**src/rtl/regbus_arbiter_if.sv**
```systemverilog
// regbus_arbiter_if: requester-side and register-file-side signal bundle for regbus_arbiter
interface regbus_arbiter_if #(
    parameter int NUM_REQ = 2
);
    logic [NUM_REQ-1:0]    req;
    logic [NUM_REQ-1:0]    req_we;
    logic [NUM_REQ*16-1:0] req_addr;
    logic [NUM_REQ*32-1:0] req_wdata;
    logic [NUM_REQ*4-1:0]  req_be;
    logic [NUM_REQ-1:0]    ack;
    logic [31:0]           rsp_rdata;
    logic                  rsp_err;
    logic                  busy;
    logic                  wr_en;
    logic [3:0]            be;
    logic [15:0]           wr_addr;
    logic [31:0]           wdata;
    logic                  rd_en;
    logic [15:0]           rd_addr;
    logic [31:0]           rdata;
    logic                  rd_rdy;

    modport master (
        input  req, req_we, req_addr, req_wdata, req_be, rdata, rd_rdy,
        output ack, rsp_rdata, rsp_err, busy, wr_en, be, wr_addr, wdata, rd_en, rd_addr
    );

    modport slave (
        output req, req_we, req_addr, req_wdata, req_be, rdata, rd_rdy,
        input  ack, rsp_rdata, rsp_err, busy, wr_en, be, wr_addr, wdata, rd_en, rd_addr
    );
endinterface

```
**src/rtl/regbus_arbiter.sv**
```systemverilog
// regbus_arbiter: round-robin arbiter serialising requests onto one register-file port (optional read timeout via ARB_TIMEOUT_EN)
module regbus_arbiter #(
    parameter int NUM_REQ     = 2,
    parameter int TIMEOUT_CYC = 15
) (
    input logic clk,
    input logic rstb,
    regbus_arbiter_if.master bus
);
    localparam int IW = (NUM_REQ > 1) ? $clog2(NUM_REQ) : 1;

    typedef enum logic [1:0] {IDLE, CMD, RD_WAIT, DONE} state_t;

    state_t        state;
    logic [IW-1:0] ptr;
    logic [IW-1:0] w;
    logic          we;
    logic [IW-1:0] hi;
    logic [IW-1:0] lo;
    logic          hit_hi;
    logic          hit_lo;
    logic [IW-1:0] win;
    logic          sel_we;
    logic [15:0]   sel_addr;
    logic [31:0]   sel_wdata;
    logic [3:0]    sel_be;

`ifdef ARB_TIMEOUT_EN
    localparam int CW = (TIMEOUT_CYC < 16) ? 4 : $clog2(TIMEOUT_CYC + 1);
    logic [CW-1:0] cnt;
`else
    logic timeout_unused;
    assign timeout_unused = (TIMEOUT_CYC > 0);
`endif

    // winner is the lowest requester at or above ptr, else the lowest overall; then mux its fields
    always_comb begin
        hi        = '0;
        lo        = '0;
        hit_hi    = 1'b0;
        hit_lo    = 1'b0;
        sel_we    = 1'b0;
        sel_addr  = '0;
        sel_wdata = '0;
        sel_be    = '0;
        for (int i = NUM_REQ - 1; i >= 0; i--) begin
            if (bus.req[i]) begin
                lo     = IW'(i);
                hit_lo = 1'b1;
                if (IW'(i) >= ptr) begin
                    hi     = IW'(i);
                    hit_hi = 1'b1;
                end
            end
        end
        win = hit_hi ? hi : lo;
        for (int i = 0; i < NUM_REQ; i++) begin
            if (IW'(i) == win) begin
                sel_we    = bus.req_we[i];
                sel_addr  = bus.req_addr[16*i +: 16];
                sel_wdata = bus.req_wdata[32*i +: 32];
                sel_be    = bus.req_be[4*i +: 4];
            end
        end
    end

    // arbitration FSM; every bus output is registered and pulses default low each cycle
    always_ff @(posedge clk) begin
        if (!rstb) begin
            state         <= IDLE;
            ptr           <= '0;
            w             <= '0;
            we            <= 1'b0;
            bus.ack       <= '0;
            bus.rsp_rdata <= '0;
            bus.rsp_err   <= 1'b0;
            bus.busy      <= 1'b0;
            bus.wr_en     <= 1'b0;
            bus.be        <= '0;
            bus.wr_addr   <= '0;
            bus.wdata     <= '0;
            bus.rd_en     <= 1'b0;
            bus.rd_addr   <= '0;
`ifdef ARB_TIMEOUT_EN
            cnt           <= '0;
`endif
        end else begin
            bus.ack       <= '0;
            bus.rsp_rdata <= '0;
            bus.rsp_err   <= 1'b0;
            bus.wr_en     <= 1'b0;
            bus.rd_en     <= 1'b0;
            case (state)
                IDLE: begin
                    if (hit_lo) begin
                        w           <= win;
                        we          <= sel_we;
                        bus.wr_addr <= sel_addr;
                        bus.rd_addr <= sel_addr;
                        bus.wdata   <= sel_wdata;
                        bus.be      <= sel_be;
                        bus.wr_en   <= sel_we;
                        bus.rd_en   <= ~sel_we;
                        bus.busy    <= 1'b1;
                        state       <= CMD;
                    end
                end
                CMD: begin
                    if (we) begin
                        bus.ack <= NUM_REQ'(1) << w;
                        state   <= DONE;
                    end else begin
                        state   <= RD_WAIT;
                    end
`ifdef ARB_TIMEOUT_EN
                    cnt <= '0;
`endif
                end
                RD_WAIT: begin
                    if (bus.rd_rdy) begin
                        bus.rsp_rdata <= bus.rdata;
                        bus.ack       <= NUM_REQ'(1) << w;
                        state         <= DONE;
                    end
`ifdef ARB_TIMEOUT_EN
                    else if (cnt == CW'(TIMEOUT_CYC - 1)) begin
                        bus.rsp_rdata <= 32'hDEAD_BEEF;
                        bus.rsp_err   <= 1'b1;
                        bus.ack       <= NUM_REQ'(1) << w;
                        state         <= DONE;
                    end
                    cnt <= cnt + 1'b1;
`endif
                end
                DONE: begin
                    ptr      <= (w == IW'(NUM_REQ - 1)) ? '0 : w + 1'b1;
                    bus.busy <= 1'b0;
                    state    <= IDLE;
                end
            endcase
        end
    end
endmodule
```
**src/flat_wrapper.sv**
```systemverilog
// flat-port wrapper written by rule: the top's interface ports become plain ports
module regbus_arbiter_flat 
#(
    parameter int NUM_REQ     = 2,
    parameter int TIMEOUT_CYC = 15
)
  (clk, rstb, bus_req, bus_req_we, bus_req_addr, bus_req_wdata, bus_req_be, bus_rdata, bus_rd_rdy, bus_ack, bus_rsp_rdata, bus_rsp_err, bus_busy, bus_wr_en, bus_be, bus_wr_addr, bus_wdata, bus_rd_en, bus_rd_addr);
  regbus_arbiter_if #(.NUM_REQ(NUM_REQ)) bus_i ();
  input logic clk;
  input logic rstb;
  input wire logic [$bits(bus_i.req)-1:0] bus_req;
  input wire logic [$bits(bus_i.req_we)-1:0] bus_req_we;
  input wire logic [$bits(bus_i.req_addr)-1:0] bus_req_addr;
  input wire logic [$bits(bus_i.req_wdata)-1:0] bus_req_wdata;
  input wire logic [$bits(bus_i.req_be)-1:0] bus_req_be;
  input wire logic [$bits(bus_i.rdata)-1:0] bus_rdata;
  input wire logic [$bits(bus_i.rd_rdy)-1:0] bus_rd_rdy;
  output wire logic [$bits(bus_i.ack)-1:0] bus_ack;
  output wire logic [$bits(bus_i.rsp_rdata)-1:0] bus_rsp_rdata;
  output wire logic [$bits(bus_i.rsp_err)-1:0] bus_rsp_err;
  output wire logic [$bits(bus_i.busy)-1:0] bus_busy;
  output wire logic [$bits(bus_i.wr_en)-1:0] bus_wr_en;
  output wire logic [$bits(bus_i.be)-1:0] bus_be;
  output wire logic [$bits(bus_i.wr_addr)-1:0] bus_wr_addr;
  output wire logic [$bits(bus_i.wdata)-1:0] bus_wdata;
  output wire logic [$bits(bus_i.rd_en)-1:0] bus_rd_en;
  output wire logic [$bits(bus_i.rd_addr)-1:0] bus_rd_addr;
  assign bus_i.req = bus_req;
  assign bus_i.req_we = bus_req_we;
  assign bus_i.req_addr = bus_req_addr;
  assign bus_i.req_wdata = bus_req_wdata;
  assign bus_i.req_be = bus_req_be;
  assign bus_i.rdata = bus_rdata;
  assign bus_i.rd_rdy = bus_rd_rdy;
  assign bus_ack = bus_i.ack;
  assign bus_rsp_rdata = bus_i.rsp_rdata;
  assign bus_rsp_err = bus_i.rsp_err;
  assign bus_busy = bus_i.busy;
  assign bus_wr_en = bus_i.wr_en;
  assign bus_be = bus_i.be;
  assign bus_wr_addr = bus_i.wr_addr;
  assign bus_wdata = bus_i.wdata;
  assign bus_rd_en = bus_i.rd_en;
  assign bus_rd_addr = bus_i.rd_addr;
  regbus_arbiter #(.NUM_REQ(NUM_REQ), .TIMEOUT_CYC(TIMEOUT_CYC)) u_core (.clk(clk), .rstb(rstb), .bus(bus_i));
endmodule
```
**config.mk**
```make
export PLATFORM = ihp-sg13g2
export DESIGN_NAME = regbus_arbiter_flat
export DESIGN_NICKNAME = d
export VERILOG_FILES = /design/src/rtl/regbus_arbiter_if.sv /design/src/rtl/regbus_arbiter.sv /design/src/flat_wrapper.sv
export SDC_FILE = /design/constraint.sdc
export NUM_CORES = 1
export LEC_CHECK = 0
export BUFFER_PORTS_ARGS = -buffer_cell sg13g2_buf_4
export CORE_UTILIZATION = 45
export DETAILED_ROUTE_END_ITERATION = 8
export GPL_TIMING_DRIVEN = 0
export PLACE_DENSITY = 0.75
export SLEW_MARGIN = 40
export SYNTH_ARGS = -nofsm -noshare
export SYNTH_HDL_FRONTEND = slang
export SYNTH_SLANG_ARGS = --single-unit
```
**constraint.sdc**
```tcl
create_clock -name clk -period 2.3 [get_ports clk]
set_input_delay 0.115 -clock clk [delete_from_list [all_inputs] [get_ports clk]]
set_output_delay 0.115 -clock clk [all_outputs]
set_load 0.03 [all_outputs]
```
# Yosys cells after proc, flatten, opt, wreduce, memory -nomap -nowiden
# Index checks and enable logic that the tools add are counted.
# totals
register_bits	94
latchBits	0
ram_bits	0
mem_bits_ro	0
wordCells	50
memories	0
# op_classes
n_addsub	1
mul	0
div	0
magnitude_cmp	1
eq_ne	5
n_shift	1
muxes	22
bitwise_logic	1
reduce_logical	7
# op_table
cell	n
$mux W32	1
$mux W16	1
$mux W1	12
$mux W2	4
$pmux W2 S4	1
$reduce_and A2 Y1	3
$reduce_and A3 Y1	2
$eq A2 B2 Y1 const B	2
$mux W4	1
$pmux W2 S2	1
$eq A2 B1 Y1 const B	1
$logic_not A2 Y1	1
$ne A2 B1 Y1 const B	1
$ne A2 B2 Y1 const B	1
$pmux W1 S2	1
$reduce_bool A2 Y1	1
$shl A1 B1 Y2 const A	1
$add A1 B1 Y1 const B	1
$ge A1 B1 Y1 const A	1
$not A1 Y1	1

# Logic depth before layout (Yosys ltp)
# Gate-level depths: netlist (run 1).
# depth
ltp_word	6
mapped_depth	6

# Worst setup path after synthesis (run 1)
# No wires, ideal clock.
# synth_timing
path_type	reg-to-reg
from	reg u_core.state[0]
to	reg u_core.bus.rd_en (netlist name)
setup_ns	0.118
arrival_time_ns	0.772
required_ns	2.182
setup_slack_ns	1.410
stages_incl_launch_ff	7
period_less_slack_ns	0.890
path_cell_list	dfrbpq_1 > buf_16 > or2_2 > buf_8 > buf_16 > nor3_2 > and3_1
# synth_via
elab_chain_len	2
# synth_rtl
item	line	rtl
from (decl)	regbus_arbiter.sv:14	state_t state;
from (signal assigned)	regbus_arbiter.sv:70	state <= IDLE;
from (signal assigned)	regbus_arbiter.sv:105	state <= CMD;
from (signal assigned)	regbus_arbiter.sv:111	state <= DONE;
$logic_not A2 Y1	regbus_arbiter.sv:93	case (state)
$reduce_and A3 Y1 (no line)	n/a	
# No other way between the ends.
# A chain may end at the register's enable or synchronous reset.

# Worst setup path in the final report (run 1)
# layout_timing
from	reg u_core.state[0]
to	reg u_core.bus.wdata[14] (netlist name)
# layout_via
elab_chain_len	2
# layout_rtl
item	line
$logic_not A2 Y1	regbus_arbiter.sv:93
$reduce_and A2 Y1 (no line)	n/a
# No other way between the ends.

==> results of run 1 <==
==> state kept, by name (all words and copies together) (netlist names), 2 cells and up <==
name,count
u_core.bus.ack,2
u_core.bus.rd_addr,16
u_core.state,2
u_core.bus.be,4
u_core.bus.rsp_rdata,32
u_core.bus.wdata,32
==> worst max path at each step <==
| stage | from | endpoint | depth (start not counted) |
|---|---|---|---|
| CTS | u_core.state[0]$_SDFFE_PN0P_ | u_core.bus.wdata[29]$_SDFFE_PN0P_ | 8 |
| finish | u_core.state[0]$_SDFFE_PN0P_ | u_core.bus.wdata[14]$_SDFFE_PN0P_ | 8 |
| floorplan | u_core.state[0]$_SDFFE_PN0P_ | u_core.bus.rd_en$_SDFF_PN0_ | 6 |
| detailed placement | bus_req[1] | u_core.bus.wdata[29]$_SDFFE_PN0P_ | 10 |
| global route | u_core.state[0]$_SDFFE_PN0P_ | u_core.bus.wdata[20]$_SDFFE_PN0P_ | 8 |
| global placement | u_core.state[0]$_SDFFE_PN0P_ | u_core.bus.wdata[14]$_SDFFE_PN0P_ | 6 |
==> report_power, final <==
group / internal (mW) / switching [mW] / total, mW
clock: 1.04 / 0.514 / 1.56
sequential: 2.52 / 0.0968 / 2.62
combinational: 0.866 / 0.819 / 1.68
==> per-layer routing <==
layer	share of wire	vias to the layer above	wire [µm]
Metal1	-	2703	-
Metal3	0.43	160	12900
Metal5	0.00061	-	18
Metal4	0.035	3	1040
Metal2	0.53	2499	15800
==> logic make-up (layout without fill, tap and decap cells) <==
| group | Yosys count | in the layout | synth area share |
|---|---|---|---|
| multiplexers | 1 | 1 | 0.00217 |
| AO/OA/AOI/OAI | 165 | 165 | 0.226 |
| AND/OR/NAND/NOR | 106 | 106 | 0.107 |
| flip-flops | 94 | 94 | 0.501 |
| XOR/XNOR | 1 | 1 | 0.00158 |
| buffers and inverters | 130 | 503 | 0.160 |
| other | 2 | 95 | 0.00158 |
==> through the flow <==
| step | cells | cell area [µm²] | hold WS [ns] | worst slack [ns] | utilization |
|---|---|---|---|---|---|
| global route | 965 | 15500 | 0.00204 | 0.675 | 0.775 |
| CTS | 963 | 15400 | 0.0000521 | 0.769 | 0.774 |
| floorplan | 592 | 9860 | 0.202 | 1.41 | - |
| finish | 965 | 15500 | 0.0132 | 0.781 | 0.775 |
| detailed placement | 893 | 13800 | 0.266 | 0.683 | 0.694 |
| global placement | 839 | 13400 | 0.266 | 1.32 | 0.674 |
==> final cells by class <==
type / instances / share of cell area
Timing Repair Buffer: 354 / 0.313
Clock buffer: 17 / 0.0485
Inverter: 57 / 0.0207
Sequential cell: 94 / 0.298
Buffer: 73 / 0.0743
Multi-Input combinational cell: 273 / 0.200
Clock inverter: 2 / 0.000704
Tie cell: 95 / 0.0446
==> synthesized netlist by cell type, types with 2 or more instances <==
| master | number |
|---|---|
| sg13g2_buf_2 | 21 |
| sg13g2_nor2_2 | 2 |
| sg13g2_buf_8 | 17 |
| sg13g2_a21oi_1 | 5 |
| sg13g2_nand2b_1 | 3 |
| sg13g2_inv_1 | 54 |
| sg13g2_buf_1 | 23 |
| sg13g2_inv_2 | 2 |
| sg13g2_dfrbpq_1 | 94 |
| sg13g2_a221oi_1 | 106 |
| sg13g2_buf_4 | 5 |
| sg13g2_nor3_2 | 2 |
| sg13g2_nand2_1 | 4 |
| sg13g2_buf_16 | 7 |
| sg13g2_and2_1 | 85 |
| sg13g2_nor3_1 | 2 |
| sg13g2_o21ai_1 | 54 |
==> worst register-to-register path, stage by stage (launching register included) <==
cell and delay, ns:
sg13g2_dfrbpq_1 0.20, sg13g2_buf_16 0.09, sg13g2_nor2_2 0.10, sg13g2_nand2b_2 0.07, sg13g2_buf_8 0.08, sg13g2_buf_1 0.30
sg13g2_buf_16 0.17, sg13g2_buf_1 0.16, sg13g2_a221oi_1 0.20
==> impl_table.tex, run 1 <==
\begin{tabular}{lr}
\hline
Metric & Value \\
\hline
\multicolumn{2}{l}{\textbf{Synth}} \\
\quad Synth Area per Inst & 18.4 µm² \\
\quad Synth warnings & 1 \\
\quad Mapped cell area & 9180 µm² \\
\quad Syn Inst Count & 499 \\
\quad Cell variety after synth & 30 \\
\quad Top area cells in the synthesized netlist & sg13g2\_dfrbpq\_1 50\%, sg13g2\_a221oi\_1 17\%, sg13g2\_and2\_1 8.4\% \\
\quad Synthesized flop and latch total & 94 \\
\quad Sequential-to-total area share from yosys stat & 0.501 \\
\quad Most area-hungry cell type in the Yosys netlist & sg13g2\_dfrbpq\_1 \\
\quad Post-synth top flop & sg13g2\_dfrbpq\_1 \\
\quad Fraction of post-synthesis cell area in the top cell type by area & 0.501 \\
\multicolumn{2}{l}{\textbf{Power}} \\
\quad Leakage Power & 449 nW \\
\quad Total power density per cell area & 379 nW/µm² \\
\quad Maximum vdd drop & 4250 µV \\
\quad Total design power & 5.86 mW \\
\multicolumn{2}{l}{\textbf{Global routing}} \\
\quad Metal2 track demand over resource in global routing & 0.323 \\
\quad Pin count of the biggest net entering global routing & 17 \\
\quad Metal4 layer usage reported by global route & 0.00357 \\
\quad Number of global-route vias before repair & 5687 \\
\quad Remaining global-route overflow & 0 \\
\quad Wire length of the first global-routing pass & 44100 µm \\
\quad Busiest layer in global routing & Metal2 \\
\quad Number of antenna violations at the first check in global routing & 0 \\
\quad Global routing Metal3 resource utilization & 0.192 \\
\quad GRT Total Usage & 0.126 \\
\multicolumn{2}{l}{\textbf{Finish}} \\
\quad Footprint of the multi-input gates & 3100 µm² \\
\quad Number of antenna diodes & 0 \\
\quad Reg area & 4600 µm² \\
\quad Most frequent cells in the layout & 252 x sg13g2\_buf\_4, 106 x sg13g2\_a221oi\_1, 94 x sg13g2\_dfrbpq\_1, 94 x sg13g2\_tiehi, 85 x sg13g2\_and2\_1 \\
\quad Area growth from synthesis to final layout & 68.4\% \\
\quad Share of post-route cells with drive strength above 1 & 0.337 \\
\quad Layout filler cell count & 806 \\
\quad Most frequent standard cell in the layout excluding fill and tap cells & sg13g2\_buf\_4 \\
\quad Post-layout net count & 1108 \\
\multicolumn{2}{l}{\textbf{Route}} \\
\quad Via density & 5.56 \\
\quad Via Count & 5365 \\
\quad DRC violation count after routing & 0 \\
\quad Number of design-rule violations left by the first detailed-router iteration & 360 \\
\quad Routed wire length & 29800 µm \\
\quad Count of TritonRoute iterations in the first routing pass & 4 \\
\quad Antenna Nets Post-Route & 0 \\
\quad Average wire per standard cell & 30.8 µm \\
\multicolumn{2}{l}{\textbf{STA}} \\
\quad Share of the clock period used by the worst path after layout & 0.661 \\
\quad Total negative setup slack & 0 ns \\
\quad Number of failing hold endpoints at the final stage & 0 \\
\quad Fmax & 658 MHz \\
\quad Finish-stage setup viols & 0 \\
\quad Max-fanout violation count & 1 \\
\quad Fin. max-slew vios & 0 \\
\quad Minimum clock period after layout & 1.52 ns \\
\quad Slew headroom & 0.817 \\
\quad Slew of the pin with the lowest slew margin & 0.458 ns \\
\quad Final setup skew & 0.00327 ns \\
\quad Unrepaired setup endpoints after global routing & no \\
\multicolumn{2}{l}{\textbf{Floorplan}} \\
\quad Die Area & 31600 µm² \\
\quad Number of tap instances & 0 \\
\quad Boundary Pins & 249 \\
\quad Placeable core area & 19900 µm² \\
\quad Die Ht & 178 µm \\
\quad DIE WIDTH & 178 µm \\
\quad Initial Util & 0.461 \\
\quad Standard-cell row count & 37 \\
\multicolumn{2}{l}{\textbf{Worst setup path}} \\
\quad Type of destination of the critical path & flip-flop \\
\quad Maximum fanout encountered on the critical timing path & 8 \\
\quad Length in cells of the worst reg-to-reg path & 8 \\
\quad Cell chain of the critical path & buf\_16 -> nor2\_2 -> nand2b\_2 -> buf\_8 -> buf\_1 -> buf\_16 -> buf\_1 -> a221oi\_1 \\
\quad Crit path launch type & flip-flop \\
\quad Flop-to-flop setup slack & 0.78 ns \\
\quad Worst path buffer plus inverter count & 5 \\
\quad Arr. time, crit path & 1.66 ns \\
\quad Kind of cell adding the most delay to the critical path & buffers and inverters \\
\quad Data required time of the critical path & 2.44 ns \\
\quad Critical register-to-register path endpoint & u\_core.bus.wdata[14]\$\_SDFFE\_PN0P\_ \\
\quad Worst path max stage delay & 0.30 ns \\
\quad Startpoint-to-endpoint class of the critical path & reg -> reg \\
\quad Critical R2R Launch & u\_core.state[0]\$\_SDFFE\_PN0P\_ \\
\quad Critical-path top delay cell & sg13g2\_buf\_1 \\
\multicolumn{2}{l}{\textbf{Clocking}} \\
\quad Clock Sinks & 94 \\
\quad Buffer cell driving the clock tree root & sg13g2\_buf\_8 \\
\quad Latest clock arrival within the worst-skew pair & 0.29 ns \\
\quad CTS Buf Count & 17 \\
\quad Count of buffers added by post-CTS timing repair for setup & 0 \\
\quad Buffer depth of the longest clock path & 2 \\
\quad CTS tree & built \\
\quad Hold bufs inserted after CTS & 51 \\
\quad Number of gates given a new drive strength after cts & 0 \\
\quad Post-CTS clock slew at the launch and capture registers of the worst setup and hold paths & 0.03 ns \\
\quad Max H-tree Level & 4 \\
\multicolumn{2}{l}{\textbf{Min path}} \\
\quad Endpoint of the worst hold-timing path & u\_core.bus.rd\_addr[7]\$\_SDFFE\_PN0P\_ \\
\quad Startpoint of the lowest-slack hold path & bus\_req\_addr[7] \\
\quad Cell count of the worst hold path & 3 \\
\quad Type of the tightest min-delay check & in -> reg \\
\multicolumn{2}{l}{\textbf{Placed design}} \\
\quad Routability-driven placement congestion ratio & 0.583 \\
\quad HPWL after DPL & 22000 µm \\
\quad Port Buf Inserts & 247 \\
\multicolumn{2}{l}{\textbf{Job}} \\
\quad Max-cap violations & 0 \\
\multicolumn{2}{l}{\textbf{Outcome}} \\
\quad Status & complete, but fails checks \\
\quad Violations in the final reports & fanout limit \\
\hline
\end{tabular}
Power figures use the tool's default switching activity.
==> inputs of run 2 (changes only) <==
Clock period 2.3 ns to 1.4 ns, I/O delays scaled along.
==> run 2 against run 1 <==
Net effect:
- the run still ends with fanout limit unresolved
- register-to-register slack got worse by 0.68 ns
- first-iteration DRC count increased by 2.5%
- worst hold slack improved by 0.023 ns
- final area increased by 3.5%
- sequential power increased by 64%
- critical path type unchanged
- critical path depth unchanged
- via count increased by 2.8%
- highest routed layer is now Metal4
- fmax increased by 17%
- setup slack got worse by 0.68 ns
==> impl_table.tex, run 2 (synthesis gave the netlist of run 1 again) <==
\begin{tabular}{lr}
\hline
Metric & Value \\
\hline
\multicolumn{2}{l}{\textbf{Finish}} \\
\quad Most frequent cells in the layout & 253 x sg13g2\_buf\_4, 106 x sg13g2\_a221oi\_1, 94 x sg13g2\_dfrbpq\_1, 94 x sg13g2\_tiehi \\
\quad Post-layout net count & 1140 (+2.9\%) \\
\quad Leading registers by flop count & u\_core.bus.rsp\_rdata x32, u\_core.bus.wdata x32, u\_core.bus.rd\_addr x16 \\
\quad Layout filler cell count & 751 (-6.8\%) \\
\quad Final standard cell utilization of the core & 0.802 (+0.0270) \\
\quad Share of post-route cells with drive strength above 1 & 0.332 (-0.00479) \\
\quad Finished Cell Area & 16000 µm² (+3.5\%) \\
\quad Area growth from synthesis to final layout & 74.2\% \\
\quad Number of antenna diodes & 0 (unchanged) \\
\quad Most frequent standard cell in the layout excluding fill and tap cells & sg13g2\_buf\_4 \\
\quad Final std cells w/o fill & 997 (+3.3\%) \\
\multicolumn{2}{l}{\textbf{Route}} \\
\quad Metal3 Wirelength & 12900 µm (+0.43\%) \\
\quad Via Count & 5514 (+2.8\%) \\
\quad DRC violation count after routing & 0 (unchanged) \\
\quad Via density & 5.53 (-0.52\%) \\
\quad Number of design-rule violations left by the first detailed-router iteration & 369 (+2.5\%) \\
\quad Count of TritonRoute iterations in the first routing pass & 4 (unchanged) \\
\quad Metal4 routed WL & 1700 µm (+63\%) \\
\quad Post-route Metal2 wirelength & 15800 µm (-0.30\%) \\
\quad Antenna Nets Post-Route & 0 (unchanged) \\
\quad Routed wire length & 30400 µm (+2.2\%) \\
\quad Average wire per standard cell & 30.5 µm (-1.1\%) \\
\multicolumn{2}{l}{\textbf{STA}} \\
\quad Slew of the pin with the lowest slew margin & 0.279 ns (-0.179 ns) \\
\quad Fmax & 767 MHz (+17\%) \\
\quad Share of the clock period used by the worst path after layout & 0.931 (+0.270) \\
\quad Final setup skew & 0.00654 ns (+0.00327 ns) \\
\quad Finish-stage setup viols & 0 (unchanged) \\
\quad Minimum clock period after layout & 1.30 ns (-0.216 ns) \\
\quad Number of failing hold endpoints at the final stage & 0 (unchanged) \\
\quad Unrepaired setup endpoints after global routing & no \\
\quad Max-fanout violation count & 1 (unchanged) \\
\quad Total negative setup slack & 0 ns (unchanged) \\
\quad Slew headroom & 0.889 (+0.0712) \\
\quad Fin. max-slew vios & 0 (unchanged) \\
\multicolumn{2}{l}{\textbf{Placed design}} \\
\quad Routability-driven placement congestion ratio & 0.583 (unchanged) \\
\quad Port Buf Inserts & 247 (unchanged) \\
\quad Placement Cell Area & 13800 µm² (unchanged) \\
\quad Placed Cells incl. Taps & 893 (unchanged) \\
\quad HPWL after DPL & 22000 µm (unchanged) \\
\multicolumn{2}{l}{\textbf{Clocking}} \\
\quad Buffer cell driving the clock tree root & sg13g2\_buf\_8 \\
\quad Clock Sinks & 94 (unchanged) \\
\quad CTS Buf Count & 17 (unchanged) \\
\quad Count of buffers added by post-CTS timing repair for setup & 0 (unchanged) \\
\quad Buffer depth of the longest clock path & 2 (unchanged) \\
\quad CTS tree & built \\
\quad Max H-tree Level & 4 (unchanged) \\
\quad Post-CTS clock slew at the launch and capture registers of the worst setup and hold paths & 0.03 ns (about the same) \\
\quad Latest clock arrival within the worst-skew pair & 0.30 ns (about the same) \\
\multicolumn{2}{l}{\textbf{Floorplan}} \\
\quad DIE WIDTH & 178 µm (unchanged) \\
\quad Number of tap instances & 0 (unchanged) \\
\quad Placeable core area & 19900 µm² (unchanged) \\
\quad Die Ht & 178 µm (unchanged) \\
\quad Initial Util & 0.461 (unchanged) \\
\quad Boundary Pins & 249 (unchanged) \\
\quad Die Area & 31600 µm² (unchanged) \\
\quad Standard-cell row count & 37 (unchanged) \\
\multicolumn{2}{l}{\textbf{Power}} \\
\quad Leakage Power & 431 nW (-4.2\%) \\
\quad Total power density per cell area & 605 nW/µm² (+60\%) \\
\quad Maximum vdd drop & 10900 µV (+160\%) \\
\multicolumn{2}{l}{\textbf{Worst setup path}} \\
\quad Startpoint-to-endpoint class of the critical path & reg -> reg \\
\quad Cell chain of the critical path & buf\_16 -> or2\_2 -> buf\_8 -> buf\_2 -> buf\_8 -> buf\_1 -> a221oi\_1 -> a221oi\_1 \\
\quad Worst path max stage delay & 0.21 ns (-0.09 ns) \\
\quad Data required time of the critical path & 1.54 ns (-0.90 ns) \\
\quad Arr. time, crit path & 1.44 ns (-0.22 ns) \\
\quad Length in cells of the worst reg-to-reg path & 8 (unchanged) \\
\quad Crit path launch type & flip-flop \\
\quad Type of destination of the critical path & flip-flop \\
\quad Critical-path top delay cell & sg13g2\_dfrbpq\_1 \\
\quad Maximum fanout encountered on the critical timing path & 8 (unchanged) \\
\multicolumn{2}{l}{\textbf{Job}} \\
\quad Max-cap violations & 0 (unchanged) \\
\multicolumn{2}{l}{\textbf{Min path}} \\
\quad Cell count of the worst hold path & 3 (unchanged) \\
\quad Type of the tightest min-delay check & in -> reg \\
\multicolumn{2}{l}{\textbf{Global routing}} \\
\quad GRT Total Usage & 0.130 (+0.00364) \\
\quad Remaining global-route overflow & 0 (unchanged) \\
\quad Pin count of the biggest net entering global routing & 17 (unchanged) \\
\quad Number of antenna violations at the first check in global routing & 0 (unchanged) \\
\quad Wire length of the first global-routing pass & 45200 µm (+2.6\%) \\
\quad Number of global-route vias before repair & 5889 (+3.6\%) \\
\multicolumn{2}{l}{\textbf{Outcome}} \\
\quad Status & complete, but fails checks \\
\quad Violations in the final reports & fanout limit \\
\hline
\end{tabular}
==> run 2: changes by cell type in the layout (fill, tap and decap cells not counted) <==
cell,delta
sg13g2_dlygate4sd3_1,+32
sg13g2_buf_1,-6
sg13g2_buf_2,+5
sg13g2_buf_4,+1
==> run 2: through the flow <==
stage / power [mW] / hold WS (ns) / worst slack [ns]
6_report: 9.68 / 0.0365 / 0.0971
3_3_place_gp: 6.81 / 0.221 / 0.423
4_1_cts: 9.66 / 0.0215 / 0.0199
2_1_floorplan: 5.81 / 0.157 / 0.510
3_5_place_dp: 6.96 / 0.221 / -0.172
5_1_grt: 10.0 / 0.0305 / 0.0183
==> run 2: layout make-up <==
type / count / area, µm² / share of cell area
Buffer: 73 / 1150 / 0.0718
Inverter: 57 / 319 / 0.0200
Timing Repair Buffer: 386 / 5380 / 0.336
Sequential cell: 94 / 4600 / 0.288
Clock inverter: 2 / 10.9 / 0.000680
Clock buffer: 17 / 749 / 0.0468
Tie cell: 95 / 689 / 0.0431
Multi-Input combinational cell: 273 / 3100 / 0.193
==> run 2: worst paths after layout <==
check	slack [ns]	startpoint	to
worst max-delay path	0.1	u_core.state[0]$_SDFFE_PN0P_	u_core.bus.wdata[29]$_SDFFE_PN0P_
worst min-delay path	0.04	bus_req_we[0]	u_core.we$_SDFFE_PN0P_
worst max register to register	0.1	u_core.state[0]$_SDFFE_PN0P_	u_core.bus.wdata[29]$_SDFFE_PN0P_
worst min register to register	0.29	u_core.w$_SDFFE_PN0P_	u_core.bus.ack[0]$_SDFF_PN0_
==> run 2: power by group <==
part / switching [mW] / total (mW) / internal (mW)
Clock: 0.834 / 2.55 / 1.71
Sequential: 0.161 / 4.30 / 4.14
Combinational: 1.36 / 2.83 / 1.47
==> run 2: layer usage <==
layer	part of all wire	global-route usage
Metal2	0.52	0.328
Metal3	0.43	0.192
Metal5	0	0
Metal4	0.056	0.0151
==> run 2: what timing repair did <==
action | in CTS | in global routing
gates cloned | 0 | 0
hold endpoints to repair | 85 | 0
pin swaps | 0 | 1
hold buffers | 85 | 0
endpoints found under the setup margin | 42 | 37
gates resized for setup | 2 | 5
==> run 2: worst max-delay path: cells and delay by family, from the launching register on <==
family | cells | cell delay, ns
and+or+nand+nor | 1 | 0.09
AOI/OAI and AO/OA | 2 | 0.26
DFF | 1 | 0.21
buffers and inverters | 5 | 0.59
